This design was run with modified .lib files in place of the original ASAP7 PDK's. Gate delays, capacitances and power were changed (see the excerpt below), so these are not the results of the original ASAP7. The PDK's .lef, .gds and wire RC files are unchanged.

--- config.mk ---
export PLATFORM = asap7
export DESIGN_NAME = button_event_classifier
export DESIGN_NICKNAME = d
export VERILOG_FILES = /design/src/rtl/button_event_classifier.sv
export SDC_FILE = /design/constraint.sdc
export NUM_CORES = 1
export LEC_CHECK = 0
export ABC_AREA = 0
export BUFFER_PORTS_ARGS = -buffer_cell BUFx2_ASAP7_75t_R
export CORE_MARGIN = 2.5
export CORE_UTILIZATION = 35
export CORNER = TC
export DETAILED_ROUTE_END_ITERATION = 16
export SLEW_MARGIN = 0
export SYNTH_ARGS = -nofsm -noshare
export SYNTH_HDL_FRONTEND = slang
export SYNTH_SLANG_ARGS = --single-unit
export TC_NLDM_LIB_FILES = /design/modified/asap7sc7p5t_AO_RVT_TT_nldm_211120.lib /design/modified/asap7sc7p5t_INVBUF_RVT_TT_nldm_220122.lib /design/modified/asap7sc7p5t_OA_RVT_TT_nldm_211120.lib /design/modified/asap7sc7p5t_SIMPLE_RVT_TT_nldm_211120.lib /design/modified/asap7sc7p5t_SEQ_RVT_TT_nldm_220123.lib
--- constraint.sdc ---
# times in ps, capacitances in fF
create_clock -name clk -period 350 [get_ports clk]
set_input_delay 17.5 -clock clk [delete_from_list [all_inputs] [get_ports clk]]
set_output_delay 17.5 -clock clk [all_outputs]
set_load 1 [all_outputs]
--- src/rtl/button_event_classifier.sv ---
// Classifies a debounced button level into single, double and long press events held in a
// valid/ready output register. Define BUTTON_AUTOREPEAT_EN to repeat long events while held.
module button_event_classifier #(
  parameter int unsigned LONG_CYCLES   = 50_000_000,
  parameter int unsigned GAP_CYCLES    = 12_500_000,
  parameter int unsigned REPEAT_CYCLES = 10_000_000
) (
  input  logic       clk,
  input  logic       rst_n,
  input  logic       button_pressed,
  output logic       event_valid,
  output logic [1:0] event_code,
  input  logic       event_ready,
  output logic       overflow
);

  localparam int unsigned MaxLg     = (LONG_CYCLES > GAP_CYCLES) ? LONG_CYCLES : GAP_CYCLES;
  localparam int unsigned MaxCycles = (MaxLg > REPEAT_CYCLES) ? MaxLg : REPEAT_CYCLES;
  localparam int unsigned CntW      = (MaxCycles > 1) ? $clog2(MaxCycles) : 1;

  localparam logic [CntW-1:0] LongLast = CntW'(LONG_CYCLES - 1);
  localparam logic [CntW-1:0] GapLast  = CntW'(GAP_CYCLES - 1);
`ifdef BUTTON_AUTOREPEAT_EN
  localparam logic [CntW-1:0] RepeatLast = CntW'(REPEAT_CYCLES - 1);
`endif

  localparam logic [1:0] CodeNone   = 2'b00;
  localparam logic [1:0] CodeSingle = 2'b01;
  localparam logic [1:0] CodeDouble = 2'b10;
  localparam logic [1:0] CodeLong   = 2'b11;

  typedef enum logic [2:0] {
    StIdle,
    StPress1,
    StWaitGap,
    StPress2,
    StLongHeld
  } state_e;

  state_e            state_q, state_d;
  logic [CntW-1:0]   cnt_q, cnt_d;
  logic              btn_q;
  logic              armed_q;
  logic              event_valid_q;
  logic [1:0]        event_code_q;
  logic              overflow_q;

  logic              press;
  logic              release_evt;
  logic              gen;
  logic [1:0]        gen_code;
  logic              rep_wrap;

  // A button already held when reset lifts must be seen released before it can count as a press.
  assign press       = button_pressed & ~btn_q & armed_q;
  assign release_evt = ~button_pressed & btn_q;

  always_comb begin
    state_d  = state_q;
    gen      = 1'b0;
    gen_code = CodeNone;
    rep_wrap = 1'b0;
    unique case (state_q)
      StIdle: begin
        if (press) state_d = StPress1;
      end
      StPress1: begin
        if (release_evt) begin
          state_d = StWaitGap;
        end else if (cnt_q == LongLast) begin
          gen      = 1'b1;
          gen_code = CodeLong;
          state_d  = StLongHeld;
        end
      end
      StWaitGap: begin
        if (press) begin
          state_d = StPress2;
        end else if (cnt_q == GapLast) begin
          gen      = 1'b1;
          gen_code = CodeSingle;
          state_d  = StIdle;
        end
      end
      StPress2: begin
        if (release_evt) begin
          gen      = 1'b1;
          gen_code = CodeDouble;
          state_d  = StIdle;
        end else if (cnt_q == LongLast) begin
          // A double click held long still reports as a double; no long event follows.
          gen      = 1'b1;
          gen_code = CodeDouble;
          state_d  = StLongHeld;
        end
      end
      StLongHeld: begin
        if (release_evt) begin
          state_d = StIdle;
        end
`ifdef BUTTON_AUTOREPEAT_EN
        else if (cnt_q == RepeatLast) begin
          gen      = 1'b1;
          gen_code = CodeLong;
          rep_wrap = 1'b1;
        end
`endif
      end
      default: state_d = StIdle;
    endcase
  end

  always_comb begin
    cnt_d = cnt_q + CntW'(1);
    if ((state_d != state_q) || rep_wrap || (state_q == StIdle)) begin
      cnt_d = '0;
    end
`ifndef BUTTON_AUTOREPEAT_EN
    else if (state_q == StLongHeld) begin
      cnt_d = cnt_q;
    end
`endif
  end

  always_ff @(posedge clk or negedge rst_n) begin
    if (!rst_n) begin
      btn_q         <= 1'b0;
      armed_q       <= 1'b0;
      state_q       <= StIdle;
      cnt_q         <= '0;
      event_valid_q <= 1'b0;
      event_code_q  <= CodeNone;
      overflow_q    <= 1'b0;
    end else begin
      btn_q   <= button_pressed;
      state_q <= state_d;
      cnt_q   <= cnt_d;
      if (!button_pressed) begin
        armed_q <= 1'b1;
      end
      // A new event may replace one being accepted this cycle; otherwise it is dropped.
      if (gen) begin
        if (!event_valid_q || event_ready) begin
          event_valid_q <= 1'b1;
          event_code_q  <= gen_code;
        end else begin
          overflow_q <= 1'b1;
        end
      end else if (event_ready) begin
        event_valid_q <= 1'b0;
      end
    end
  end

  assign event_valid = event_valid_q;
  assign event_code  = event_code_q;
  assign overflow    = overflow_q;

endmodule

--- asap7_excerpts/config.mk ---
# Excerpt of asap7/config.mk
# The design's config.mk overrides what is set with ?=.
export DONT_USE_CELLS          = *x1p*_ASAP7* *xp*_ASAP7*
export DONT_USE_CELLS          += SDF* ICG*
export PLACE_DENSITY ?= 0.60
export MIN_ROUTING_LAYER       ?= M2
export MIN_CLK_ROUTING_LAYER   ?= M4
export MAX_ROUTING_LAYER       ?= M7
--- asap7_excerpts/tech.lef ---
# Excerpt of asap7/lef/asap7_tech_1x_201209.lef
LAYER M1
  TYPE ROUTING ;
  DIRECTION VERTICAL ;
  PITCH 0.036 ;
  WIDTH 0.018 ;
END M1
LAYER M2
  TYPE ROUTING ;
  DIRECTION HORIZONTAL ;
  WIDTH 0.018 ;
  PITCH 0.045 0.036 ;
END M2
LAYER M3
  TYPE ROUTING ;
  DIRECTION VERTICAL ;
  PITCH 0.036 ;
  WIDTH 0.018 ;
END M3
LAYER M4
  TYPE ROUTING ;
  DIRECTION HORIZONTAL ;
  PITCH 0.048 ;
  WIDTH 0.024 ;
END M4
LAYER M5
  TYPE ROUTING ;
  DIRECTION VERTICAL ;
  PITCH 0.048 ;
  WIDTH 0.024 ;
END M5
LAYER M6
  TYPE ROUTING ;
  DIRECTION HORIZONTAL ;
  PITCH 0.064 ;
  WIDTH 0.032 ;
END M6
LAYER M7
  TYPE ROUTING ;
  DIRECTION VERTICAL ;
  PITCH 0.064 ;
  WIDTH 0.032 ;
  TYPE ROUTING ;
  DIRECTION VERTICAL ;
END M7
# Excerpt of asap7/lef/asap7sc7p5t_28_R_1x_220121a.lef
SITE asap7sc7p5t
  CLASS CORE ;
  SIZE 0.054 BY 0.270 ;
END asap7sc7p5t
--- asap7_excerpts/setRC.tcl ---
# Excerpt of asap7/setRC.tcl
# kohm/um and fF/um, for estimates until the routed wires are extracted.
set_layer_rc -layer M2 -resistance 4.62311E-02 -capacitance 1.84542E-01
set_layer_rc -layer M3 -resistance 3.63251E-02 -capacitance 1.53955E-01
set_layer_rc -layer M4 -resistance 2.03083E-02 -capacitance 1.89434E-01
set_layer_rc -layer M5 -resistance 1.93005E-02 -capacitance 1.71593E-01
set_layer_rc -layer M6 -resistance 1.18619E-02 -capacitance 1.76146E-01
set_layer_rc -layer M7 -resistance 1.25311E-02 -capacitance 1.47030E-01
set_wire_rc -signal -resistance 3.23151E-02 -capacitance 1.73323E-01
set_wire_rc -clock -resistance 5.13971E-02 -capacitance 1.44549E-01
--- asap7_excerpts/modified/cells.lib ---
/* modified .lib (not the original values) */
/* An excerpt, not the whole library; the values are the modified ones that the flow read. Cells:
   for some kinds of gate, the type with the most total area after synthesis of the first run. It
   also covers part of the worst setup path after synthesis of the first run. Delay tables are given
   for some arcs of that path, cut to the rows and columns near its slews and loads. Of an arc's
   conditions, only those that set its delay on the path are kept. Further tables are examples, with
   their first few index points only. Units and nominal conditions, the same in each file, are given
   once. Other cells, attributes and tables are omitted. */
/* /design/modified/asap7sc7p5t_AO_RVT_TT_nldm_211120.lib (modified) */
library (asap7sc7p5t_AO_RVT_TT_nldm_211120) {
  delay_model : table_lookup;
  capacitive_load_unit (1,ff);
  leakage_power_unit : "1pW";
  time_unit : "1ps";
  voltage_unit : "1V";
  nom_voltage : 0.7;
  lu_table_template (delay_template_7x7_x1) {
    variable_1 : input_net_transition;
    variable_2 : total_output_net_capacitance;
  }
  cell (AO21x1_ASAP7_75t_R) {
    area : 0.08748;
    leakage_power () {
      value : 334.879;
    }
    pin (Y) {
      direction : output;
      function : "(A1 * A2) + (B)";
      timing () {
        related_pin : "A1";
        timing_sense : positive_unate;
        timing_type : combinational;
        cell_rise (delay_template_7x7_x1) {
          index_1 ("5, 10");
          index_2 ("0.72, 1.44");
          values ( \
            "17.3334, 20.7354", \
            "18.4851, 21.8855" \
          );
        }
      }
    }
    pin (A1) {
      direction : input;
      capacitance : 0.517103;
    }
    pin (A2) {
      direction : input;
      capacitance : 0.530119;
    }
    pin (B) {
      direction : input;
      capacitance : 0.530785;
    }
  }
}
/* /design/modified/asap7sc7p5t_INVBUF_RVT_TT_nldm_220122.lib (modified) */
library (asap7sc7p5t_INVBUF_RVT_TT_nldm_211120) {
  lu_table_template (delay_template_7x7_x1) {
    variable_1 : input_net_transition;
    variable_2 : total_output_net_capacitance;
  }
  cell (BUFx2_ASAP7_75t_R) {
    area : 0.0729;
    leakage_power () {
      value : 259.209;
    }
    pin (Y) {
      direction : output;
      function : "A";
      timing () {
        related_pin : "A";
        timing_sense : positive_unate;
        timing_type : combinational;
        cell_rise (delay_template_7x7_x1) {
          index_1 ("5, 10, 20");
          index_2 ("1.44, 2.88, 5.76");
          values ( \
            "10.6262, 12.7067, 16.4557", \
            "11.7417, 13.7784, 17.5962", \
            "13.7688, 15.8193, 19.5518" \
          );
        }
      }
    }
    pin (A) {
      direction : input;
      capacitance : 0.544965;
    }
  }
  cell (INVx1_ASAP7_75t_R) {
    area : 0.04374;
    leakage_power () {
      value : 141.198;
    }
    pin (Y) {
      direction : output;
      function : "!A";
      timing () {
        related_pin : "A";
        timing_sense : negative_unate;
        timing_type : combinational;
        cell_rise (delay_template_7x7_x1) {
          index_1 ("5, 10, 20");
          index_2 ("0.72, 1.44");
          values ( \
            "5.94015, 8.46348", \
            "7.48145, 9.98967", \
            "9.97015, 13.131" \
          );
        }
      }
    }
    pin (A) {
      direction : input;
      capacitance : 0.539337;
    }
  }
}
/* /design/modified/asap7sc7p5t_OA_RVT_TT_nldm_211120.lib (modified) */
library (asap7sc7p5t_OA_RVT_TT_nldm_211120) {
  lu_table_template (delay_template_7x7_x1) {
    variable_1 : input_net_transition;
    variable_2 : total_output_net_capacitance;
  }
  cell (OAI21x1_ASAP7_75t_R) {
    area : 0.11664;
    leakage_power () {
      value : 232.541;
    }
    pin (Y) {
      direction : output;
      function : "(!A1 * !A2) + (!B)";
      timing () {
        related_pin : "A1";
        timing_sense : negative_unate;
        timing_type : combinational;
        cell_rise (delay_template_7x7_x1) {
          index_1 ("5, 10, 20");
          index_2 ("0.72, 1.44");
          values ( \
            "6.92217, 8.83154", \
            "7.93856, 9.86709", \
            "10.0468, 12.0754" \
          );
        }
      }
    }
    pin (A1) {
      direction : input;
      capacitance : 0.94554;
    }
    pin (A2) {
      direction : input;
      capacitance : 0.809622;
    }
    pin (B) {
      direction : input;
      capacitance : 1.06309;
    }
  }
}
/* /design/modified/asap7sc7p5t_SIMPLE_RVT_TT_nldm_211120.lib (modified) */
library (asap7sc7p5t_SIMPLE_RVT_TT_nldm_211120) {
  lu_table_template (delay_template_7x7_x1) {
    variable_1 : input_net_transition;
    variable_2 : total_output_net_capacitance;
  }
  power_lut_template (power_template_7x7_x1) {
    variable_1 : input_transition_time;
    variable_2 : total_output_net_capacitance;
  }
  cell (AND2x4_ASAP7_75t_R) {
    area : 0.1458;
    pin (Y) {
      direction : output;
      function : "(A * B)";
      timing () {
        related_pin : "B";
        timing_sense : positive_unate;
        timing_type : combinational;
        cell_rise (delay_template_7x7_x1) {
          index_1 ("5, 10, 20");
          index_2 ("2.88, 5.76");
          values ( \
            "18.1153, 21.6002", \
            "19.5735, 23.0463", \
            "22.6758, 26.1398" \
          );
        }
      }
    }
    pin (A) {
      direction : input;
      capacitance : 0.961451;
    }
    pin (B) {
      direction : input;
      capacitance : 0.927232;
    }
  }
  cell (AND3x1_ASAP7_75t_R) {
    area : 0.08748;
    leakage_power () {
      value : 205.55;
    }
    pin (Y) {
      direction : output;
      function : "(A * B * C)";
      internal_power () {
        related_pin : "C";
        rise_power (power_template_7x7_x1) {
          index_1 ("5, 10");
          index_2 ("0.72, 1.44");
          values ( \
            "0.0769198, 0.0802752", \
            "0.0743904, 0.077592" \
          );
        }
      }
    }
    pin (A) {
      direction : input;
      capacitance : 0.55437;
    }
    pin (B) {
      direction : input;
      capacitance : 0.519834;
    }
    pin (C) {
      direction : input;
      capacitance : 0.519153;
    }
  }
  cell (NAND2x1_ASAP7_75t_R) {
    area : 0.08748;
    leakage_power () {
      value : 148.714;
    }
    pin (Y) {
      direction : output;
      function : "(!A) + (!B)";
      timing () {
        related_pin : "A";
        timing_sense : negative_unate;
        timing_type : combinational;
        cell_rise (delay_template_7x7_x1) {
          index_1 ("5, 10");
          index_2 ("0.72, 1.44");
          values ( \
            "5.70741, 7.33772", \
            "6.65088, 8.3347" \
          );
        }
      }
      internal_power () {
        related_pin : "B";
        rise_power (power_template_7x7_x1) {
          index_1 ("5, 10");
          index_2 ("0.72, 1.44, 2.88");
          values ( \
            "0.195834, 0.203624, 0.209934", \
            "0.18813, 0.194233, 0.201293" \
          );
        }
      }
    }
    pin (A) {
      direction : input;
      capacitance : 0.841656;
    }
    pin (B) {
      direction : input;
      capacitance : 0.841781;
    }
  }
  cell (NOR2x1_ASAP7_75t_R) {
    area : 0.08748;
    leakage_power () {
      value : 132.942;
    }
    pin (Y) {
      direction : output;
      function : "(!A * !B)";
      timing () {
        related_pin : "A";
        timing_sense : negative_unate;
        timing_type : combinational;
        cell_rise (delay_template_7x7_x1) {
          index_1 ("5, 10");
          index_2 ("0.72, 1.44, 2.88");
          values ( \
            "7.21701, 9.39869, 13.6966", \
            "8.38622, 10.5851, 14.9054" \
          );
        }
      }
    }
    pin (A) {
      direction : input;
      capacitance : 0.881197;
    }
    pin (B) {
      direction : input;
      capacitance : 0.895118;
    }
  }
  cell (OR3x1_ASAP7_75t_R) {
    area : 0.08748;
    leakage_power () {
      value : 202.512;
    }
    pin (Y) {
      direction : output;
      function : "(A) + (B) + (C)";
    }
    pin (A) {
      direction : input;
      capacitance : 0.473207;
    }
    pin (B) {
      direction : input;
      capacitance : 0.44245;
    }
    pin (C) {
      direction : input;
      capacitance : 0.442678;
    }
  }
  cell (OR4x2_ASAP7_75t_R) {
    area : 0.11664;
    pin (Y) {
      direction : output;
      function : "(A) + (B) + (C) + (D)";
      timing () {
        related_pin : "D";
        timing_sense : positive_unate;
        timing_type : combinational;
        cell_fall (delay_template_7x7_x1) {
          index_1 ("10, 20, 40");
          index_2 ("2.88, 5.76");
          values ( \
            "49.1534, 56.2668", \
            "50.9264, 58.0532", \
            "54.1661, 61.2692" \
          );
        }
      }
    }
    pin (A) {
      direction : input;
      capacitance : 0.475402;
    }
    pin (B) {
      direction : input;
      capacitance : 0.441262;
    }
    pin (C) {
      direction : input;
      capacitance : 0.438659;
    }
    pin (D) {
      direction : input;
      capacitance : 0.45259;
    }
  }
  cell (OR5x1_ASAP7_75t_R) {
    area : 0.11664;
    pin (Y) {
      direction : output;
      function : "(A) + (B) + (C) + (D) + (E)";
      timing () {
        related_pin : "C";
        timing_sense : positive_unate;
        timing_type : combinational;
        cell_fall (delay_template_7x7_x1) {
          index_1 ("20, 40");
          index_2 ("1.44, 2.88");
          values ( \
            "48.6708, 55.6576", \
            "52.4002, 59.3651" \
          );
        }
      }
    }
    pin (A) {
      direction : input;
      capacitance : 0.413329;
    }
    pin (B) {
      direction : input;
      capacitance : 0.375734;
    }
    pin (C) {
      direction : input;
      capacitance : 0.374405;
    }
    pin (D) {
      direction : input;
      capacitance : 0.374909;
    }
    pin (E) {
      direction : input;
      capacitance : 0.404755;
    }
  }
  cell (TIEHIx1_ASAP7_75t_R) {
    area : 0.04374;
    leakage_power () {
      value : 1.15742;
    }
    pin (H) {
      direction : output;
      function : "1";
    }
  }
  cell (XOR2x2_ASAP7_75t_R) {
    area : 0.16038;
    leakage_power () {
      value : 423.552;
    }
    pin (Y) {
      direction : output;
      function : "(A * !B) + (!A * B)";
      timing () {
        related_pin : "B";
        timing_sense : negative_unate;
        timing_type : combinational;
        when : "A";
        cell_rise (delay_template_7x7_x1) {
          index_1 ("10, 20");
          index_2 ("1.44, 2.88");
          values ( \
            "24.3352, 27.0265", \
            "26.795, 29.4859" \
          );
        }
      }
    }
    pin (A) {
      direction : input;
      capacitance : 0.893212;
    }
    pin (B) {
      direction : input;
      capacitance : 0.94287;
    }
  }
}
/* /design/modified/asap7sc7p5t_SEQ_RVT_TT_nldm_220123.lib (modified) */
library (asap7sc7p5t_SEQ_RVT_TT_nldm_220123) {
  lu_table_template (delay_template_7x7) {
    variable_1 : input_net_transition;
    variable_2 : total_output_net_capacitance;
  }
  power_lut_template (passive_power_template_7x1) {
    variable_1 : input_transition_time;
  }
  cell (DFFASRHQNx1_ASAP7_75t_R) {
    area : 0.37908;
    leakage_power () {
      value : 816.611;
    }
    pin (QN) {
      direction : output;
      function : "IQN";
      timing () {
        related_pin : "CLK";
        timing_sense : non_unate;
        timing_type : rising_edge;
        cell_fall (delay_template_7x7) {
          index_1 ("5, 10, 20");
          index_2 ("1.44, 2.88");
          values ( \
            "57.5517, 66.5439", \
            "59.2593, 68.2559", \
            "62.5847, 71.5831" \
          );
        }
      }
    }
    pin (CLK) {
      direction : input;
      capacitance : 0.444383;
      internal_power () {
        when : "(!D * !RESETN * !SETN * !QN)";
        rise_power (passive_power_template_7x1) {
          index_1 ("5, 10");
          values ( \
            "0.205601, 0.203363" \
          );
        }
      }
    }
    pin (D) {
      direction : input;
      capacitance : 0.539212;
    }
    pin (RESETN) {
      direction : input;
      capacitance : 0.710198;
    }
    pin (SETN) {
      direction : input;
      capacitance : 1.03627;
    }
    ff (IQN,IQNN) {
      clear : "!SETN";
      clocked_on : "CLK";
      next_state : "!D";
      preset : "!RESETN";
    }
  }
}
# results with the modified .lib
# The excerpt's cells in the synthesized netlist of the first run
[synth_cell_usage] cell_type="DFFASRHQNx1" count=35 area_um2=13.268
[synth_cell_usage] cell_type="AND3x1" count=20 area_um2=1.750
[synth_cell_usage] cell_type="NAND2x1" count=20 area_um2=1.750
[synth_cell_usage] cell_type="OR3x1" count=17 area_um2=1.487
[synth_cell_usage] cell_type="OAI21x1" count=9 area_um2=1.050
[synth_cell_usage] cell_type="XOR2x2" count=5 area_um2=0.802
[synth_cell_usage] cell_type="OR5x1" count=6 area_um2=0.700
[synth_cell_usage] cell_type="INVx1" count=14 area_um2=0.612
[synth_cell_usage] cell_type="AO21x1" count=6 area_um2=0.525
[synth_cell_usage] cell_type="NOR2x1" count=5 area_um2=0.437
[synth_cell_usage] cell_type="OR4x2" count=3 area_um2=0.350
[synth_cell_usage] cell_type="BUFx2" count=4 area_um2=0.292
[synth_cell_usage] cell_type="AND2x4" count=1 area_um2=0.146
[synth_cell_usage] cell_type="TIEHIx1" count=1 area_um2=0.044
[synth_cell_usage] cell_type="types not in the excerpt (15)" count=42 area_um2=4.389
[synth_cell_usage] cell_type="total" count=188 area_um2=27.600

# Worst setup path after synthesis of the first run, arc by arc
# OpenSTA, ideal clock, no wires.
[synth_path_start] path_kind="register to register" launch_clock_arrival_ps=0.0
[synth_path_arcs] cell_type="DFFASRHQNx1" pins="CLK -> QN" edges="rise -> fall" input_transition_ps=0.0 fanout=4 load_fF=2.72 arc_delay_ps=63.8
[synth_path_arcs] cell_type="OR4x2" pins="D -> Y" edges="fall -> fall" input_transition_ps=36.6 fanout=8 load_fF=3.90 arc_delay_ps=56.1
[synth_path_arcs] cell_type="OR5x1" pins="C -> Y" edges="fall -> fall" input_transition_ps=25.1 fanout=5 load_fF=2.18 arc_delay_ps=53.2
[synth_path_arcs] cell_type="OR4x2" pins="C -> Y" edges="fall -> fall" input_transition_ps=25.8 fanout=7 load_fF=4.03 arc_delay_ps=54.4
[synth_path_arcs] cell_type="OR4x1" pins="D -> Y" edges="fall -> fall" input_transition_ps=25.6 fanout=2 load_fF=1.44 arc_delay_ps=42.8
[synth_path_arcs] cell_type="XOR2x2" pins="B -> Y" edges="fall -> rise" input_transition_ps=18.9 fanout=1 load_fF=0.93 arc_delay_ps=25.6
[synth_path_arcs] cell_type="AND2x4" pins="B -> Y" edges="rise -> rise" input_transition_ps=7.6 fanout=1 load_fF=0.54 arc_delay_ps=16.0
[synth_capture] arrival_time_ps=312.0 required_time_ps=331.8 slack_ps=19.8

# results with the modified .lib
==> impl_metrics.ini, run 1 <==
[outcome]
run_status = finished, violations left
violations = hold timing

[route]
num_vias = 1954
wl_um = 493
ant_nets = 0
m4WireLength_um = 34
drt_first_pass_iters = 2
detail_route.wl_per_cell_um = 1.59
detailroute.wirelength.m3_um = 243
drt_drc_violations_left = 0
wire_length_the_detailed_router_placed_on_m2_um = 205
initialDrtViolationCount = 62
routed_via_density = 6.30

[pwr]
worst_ir_drop_vdd_v = 0.00155
powerDensity_nw_per_um2 = 5190
power.static_leakage_uw = 0.0503

[cts]
tritoncts = done
max-clock-path-buffers = 2
num_cts_buffers = 5
tritoncts_num_sinks = 35
clk_latency_ps = 31
clock_tree.root_cell = BUFx2
clk_pin_slew_ps = 19
postCtsSetupRepairBufs = 0
cts-htree-levels = 2
post_cts_resize_count = 0

[synthesis]
synth-compound-area-share_pct = 11.1
avgSynthCellArea_um2 = 0.147
synth_simple_gate_area_share_pct = 33.5
synth-async-reset-ratio_pct = 100
synth_top_area_share_pct = 48.1
synth_adder_area_share_pct = 0
netlist-cell-type-count = 29
synthMostInstantiatedCell = DFFASRHQNx1
synth_largest_area_cell = DFFASRHQNx1
synth.area.top_cells = DFFASRHQNx1 48%, AND3x1 6.3%, NAND2x1 6.3%
seq_area_frac_synth_pct = 48.1
yosys_register_bits = 35
dominant_combinational_cell_family_by_area_after_synthesis = simple AND/OR/NAND/NOR gates
synth_top_cells_by_count = 35 x DFFASRHQNx1, 20 x AND3x1, 20 x NAND2x1
synth_cells = 188
ys.flop_type = DFFASRHQNx1
yosysWarnings = 1
yosys.area_share.xor_xnor_pct = 3.49
post_synth_design_cell_area_um2 = 27.6

[sta]
setup_tns_ps = 0
fmax_mhz = 3020
tightest_slew_ps = 101
fin_crit_sh_pct = 94.8
hold-worst-slack_ps = -1.53
worst_slack_ps = 18.4
final.setup_skew_ps = 2.92
slew_headroom_pct = 68.6
timing_max_transition_violations_final = 0
unrepaired_setup_endpoints_after_global_routing = false
timing.final.setup_violations = 0
final_period_minus_worst_setup_slack_ps = 332
hold_viol = 9

[place]
placement.io_buffers = 7
preCtsSetupSlack_ps = 26.4
gp_congestion = 0.544
place_hpwl_um = 359

[worst_setup_path]
worstPathMaxFanout = 8
path_cells = OR4x2 > OR5x1 > OR4x2 > OR4x1 > XOR2x2 > AND2x4
timing.critical_path.max_delay_family = simple AND/OR/NAND/NOR gates
critical-path-slowest-cell = DFFASRHQNx1
crit_path_frequent_cell = OR4x2
worst_setup_path_startpoint = cnt_q[1]
max_stage_delay_ps = 67
regToRegStartpoint = cnt_q[1]
worst_setup_start_kind = flop
timing.critical_path.arrival_ps = 346
cp_data_required_time_ps = 364
endpoint_kind = flop
worst_setup_path_type = flop to flop
buf_inv_on_cp = 0

[floorplan]
floorplan.rows = 32
design.portCount = 8
initial_core_util_pct = 36.3
dieArea_um2 = 193
fp.coreArea_um2 = 76.0
die_w_um = 13.9
die_h_um = 13.9

[cells_and_area]
finish.net_count = 249
synthToLayoutAreaGrowth_pct = 19.6
antenna_cells_inserted = 0
post_route_cells_drive_above_1_share_pct = 24.8
layout.core_utilization_pct = 43.4

[grt]
overflow = 0
wire_length_of_the_first_global_routing_pass_um = 817
first_global_vias = 1739
grt_start_max_net_pins = 36
grtUsageTotal_pct = 3.16

[min_path]
holdCritPathClass = input pin to async pin

[job]
max_cap_violations = 0
logic make-up (layout without fill, tap and decap cells):
group | after synthesis | in the layout
xor gates and xnor gates | 6 | 6
other | 1 | 35
DFF | 35 | 35
and+or+nand+nor | 100 | 100
buffers and inverters | 19 | 43
AOI/OAI and AO/OA | 27 | 27
where the power goes:
part | internal [uW] | switching [uW] | leakage, uW
clock | 24.9 | 37.5 | 0.00163
sequential | 61.8 | 4.93 | 0.0148
combinational | 17.2 | 25.1 | 0.0338
total | 104 | 67.5 | 0.0503
per-stage QoR:
stage / power, uW / cell area [um2] / hold WS [ps] / std cells
floorplan: 102 / 29.1 / -3.45 / 222
global placement: 110 / 32.0 / 21.6 / 298
detailed placement: 110 / 32.0 / 21.8 / 298
CTS: 174 / 32.9 / 0.505 / 309
global route: 180 / 33.0 / 0.473 / 310
finish: 171 / 33.0 / -1.53 / 310
flip-flops by register name (all words and copies together), names as in the netlist:
register	flops
state_q	3
cnt_q	26
event_valid	1
event_code	2
armed_q	1
overflow	1
btn_q	1
worst reg2reg max path, stage delays in order (launching register included):
cell and delay, ps:
DFFASRHQNx1 67, OR4x2 55, OR5x1 60, OR4x2 49, OR4x1 42, XOR2x2 26
AND2x4 16
layout make-up:
type,count,area [um2]
Tie cell,35,1.53
Tap cell,64,1.87
Sequential cell,35,13.3
Fill cell,399,43.0
Multi-Input combinational cell,133,13.3
Clock inverter,1,0.0437
Timing Repair Buffer,21,1.68
Clock buffer,7,0.714
Inverter,14,0.612
per-layer routing:
layer	vias to the layer above	global-route usage, %	part of all wire (%)
M1	746	-	-
M2	1118	7.13	42
M3	79	6.15	49
M4	11	1.20	6.9
M5	0	0.870	1.8
M6	0	0	0
M7	-	0	0
layout by cell type, fill, tap and decap left out, drive strengths merged:
cell type,n
AND2,7
AND3,22
AND4,2
AO21,6
AO22,1
AO221,1
AO32,2
AOI21,1
AOI22,1
BUF,28
DFFASRHQN,35
INV,15
NAND2,20
NOR2,5
OA21,2
OA211,2
OA22,2
OAI21,9
OR2,9
OR3,17
OR4,12
OR5,6
TIEHI,35
XNOR2,1
XOR2,5
timing repair:
| action | in CTS | in global routing |
|---|---|---|
| hold endpoints to repair | 37 | 1 |
| setup endpoints to repair | 0 | 0 |
| hold buffers | 3 | 1 |
path summary, 6_finish.rpt:
path | end | slack, ps | cells after the start
max reg2reg | cnt_q[25] | 18 | 6
min reg2reg | overflow | 50 | 1
max in group asynchronous | cnt_q[21] | 322 | 2
max | cnt_q[25] | 18 | 6
min | cnt_q[6] | -2 | 2
min in group clk | btn_q | 5 | 3
Power figures use the tool's default switching activity.
==> run 2: changes to the inputs <==
BUFFER_PORTS_ARGS = -buffer_cell BUFx4_ASAP7_75t_R   (was -buffer_cell BUFx2_ASAP7_75t_R)
GPL_TIMING_DRIVEN = 0   (was default)
# results with the modified .lib
==> run 2 against run 1 <==
The run now ends clean. Register-to-register slack lost 11 ps. Final area down 1.4%. Cell count is 1.6% lower. Worst setup slack worse by 11 ps. Global-route usage is essentially flat. Non-clock buffer count shrank 3. Fmax fell by 3.1%. Sequential share of layout area up 0.58 points. Count of clock-buffer cells in the layout fell by 2. Largest cell class unchanged. Die area unchanged. Via count fell by 4.0%.
==> impl_metrics.ini, run 2 (synthesized netlist as in run 1, its figures left out) <==
[floorplan]
floorplan.rows = 32
die_h_um = 13.9
die_w_um = 13.9
initial_core_util_pct = 36.3
fp.coreArea_um2 = 76.0
design.portCount = 8
dieArea_um2 = 193

[route]
ant_nets = 0
initialDrtViolationCount = 43
routed_via_density = 6.15
drt_drc_violations_left = 0
detail_route.wl_per_cell_um = 1.56
drt_first_pass_iters = 2
wl_um = 477
num_vias = 1875

[worst_setup_path]
timing.rr.end = cnt_q[25]
worst_setup_start_kind = flop
timing.critical_path.arrival_ps = 357
worst_setup_path_startpoint = cnt_q[2]
worstPathMaxFanout = 8
timing.reg2reg.worst_path_depth = 6
max_stage_delay_ps = 65
regToRegStartpoint = cnt_q[2]
cp_data_required_time_ps = 364
crit_path_frequent_cell = OR4x2
critical-path-slowest-cell = DFFASRHQNx1
path_cells = OR4x2 > OR5x1 > OR4x2 > OR4x1 > XOR2x2 > AND2x4
worst_setup_path_type = flop to flop
timing.reg2reg.setup_slack_ps = 8
endpoint_kind = flop

[cts]
cts-htree-levels = 2
num_cts_buffers = 5
clock_tree.root_cell = BUFx2
clk_pin_slew_ps = 18
tritoncts = done
tritoncts_num_sinks = 35
post_cts_resize_count = 0
clk_latency_ps = 30
max-clock-path-buffers = 2

[pwr]
clock_network_fraction_of_total_power_pct = 28.9
cell_internal_pwr_uw = 93.9
powerDensity_nw_per_um2 = 4920
power.static_leakage_uw = 0.0481
worst_ir_drop_vdd_v = 0.00114
comb_power_share_pct = 29.4
swShare_pct = 41.3
seq_power_share_pct = 41.7
p_sw_uw = 66.2
power_uw = 160

[sta]
setup_tns_ps = 0
timing.final.setup_violations = 0
tightest_slew_ps = 95.0
slew_headroom_pct = 70.3
final_period_minus_worst_setup_slack_ps = 342
fin_crit_sh_pct = 97.8
unrepaired_setup_endpoints_after_global_routing = false
hold_viol = 0
final.setup_skew_ps = 2.96
fmax_mhz = 2920
timing_max_transition_violations_final = 0

[grt]
grtUsageTotal_pct = 3.14
wire_length_of_the_first_global_routing_pass_um = 811
first_global_vias = 1786
overflow = 0
grt_start_max_net_pins = 36

[cells_and_area]
antenna_cells_inserted = 0
synthToLayoutAreaGrowth_pct = 17.9
layout_common_cells = 35 x DFFASRHQNx1, 35 x TIEHIx1, 20 x AND3x1, 20 x NAND2x1, 17 x OR3x1
post_route_cells_drive_above_1_share_pct = 23.2
finish.net_count = 246
registers.top_by_ff_count = cnt_q
largest_reg_flops = 26

[place]
place_hpwl_um = 346
gp_congestion = 0.537
placement.io_buffers = 7

[min_path]
whs_path_depth = 3
hold_end = event_valid
worst_hold_startpoint = event_ready
holdCritPathClass = input pin to flop

[outcome]
run_status = complete, no violations

[job]
max_cap_violations = 0
run 2: changes by cell type in the layout (fill, tap and decap cells not counted):
cell   delta
BUFx3     -7
BUFx4     +7
BUFx2     -3
BUFx8     -2
run 2: power by group through the flow:
stage	clock network, uW	logic (uW)	registers (uW)
5_1_grt	51.2	50.8	67.2
3_3_place_gp	0	43.7	69.2
4_1_cts	47.8	46.4	67.0
6_report	46.3	47.1	66.8
3_5_place_dp	0	43.8	69.2
2_1_floorplan	0	33.8	68.3
run 2: what timing repair did:
| action | CTS | global route |
|---|---|---|
| setup endpoints to repair | 1 | 1 |
| hold buffers | 4 | 0 |
| setup buffers | 1 | 1 |
| endpoints found under the hold margin | 37 | 0 |
run 2: stage by stage:
| step | hold WS [ps] | setup slack (ps) | utilization, % | std cells | area, um2 |
|---|---|---|---|---|---|
| global route | 5.45 | 0.0243 | 42.8 | 305 | 32.5 |
| detailed placement | 21.1 | 3.26 | 41.6 | 293 | 31.7 |
| global placement | 20.9 | 3.12 | 41.6 | 293 | 31.7 |
| finish | 7.30 | 7.77 | 42.8 | 305 | 32.5 |
| CTS | 6.01 | 7.21 | 42.7 | 304 | 32.5 |
| floorplan | -3.45 | 19.8 | - | 222 | 29.1 |
run 2: cell type report:
| class | count | area, um2 |
|---|---|---|
| Fill cell | 422 | 43.5 |
| Multi-Input combinational cell | 133 | 13.3 |
| Sequential cell | 35 | 13.3 |
| Tap cell | 64 | 1.87 |
| Tie cell | 35 | 1.53 |
| Timing Repair Buffer | 13 | 1.18 |
| Inverter | 14 | 0.612 |
| Buffer | 5 | 0.379 |
| Clock buffer | 5 | 0.365 |
| Clock inverter | 1 | 0.0437 |
run 2: layer usage:
metal | wire, um | global-route usage, % | part of all wire (%) | up-vias
M1 | - | - | - | 738
M2 | 206 | 6.86 | 43 | 1057
M3 | 232 | 6.26 | 49 | 68
M4 | 27 | 1.10 | 5.7 | 12
M5 | 11 | 1.04 | 2.3 | 0
M6 | 0 | 0 | 0 | 0
M7 | 0 | 0 | 0 | -
run 2: critical path: cells and delay by family (launching register included):
kind	cells	cell delay (ps)
xor gates and xnor gates	1	26
and+or+nand+nor	5	232
DFF	1	65
run 2: worst max-delay path by stage:
stage                 to  cells past startpoint
4_1_cts        cnt_q[25]                      6
2_1_floorplan  cnt_q[25]                      6
5_1_grt         cnt_q[9]                      7
6_report       cnt_q[25]                      6
3_3_place_gp   cnt_q[25]                      6
3_5_place_dp   cnt_q[25]                      6
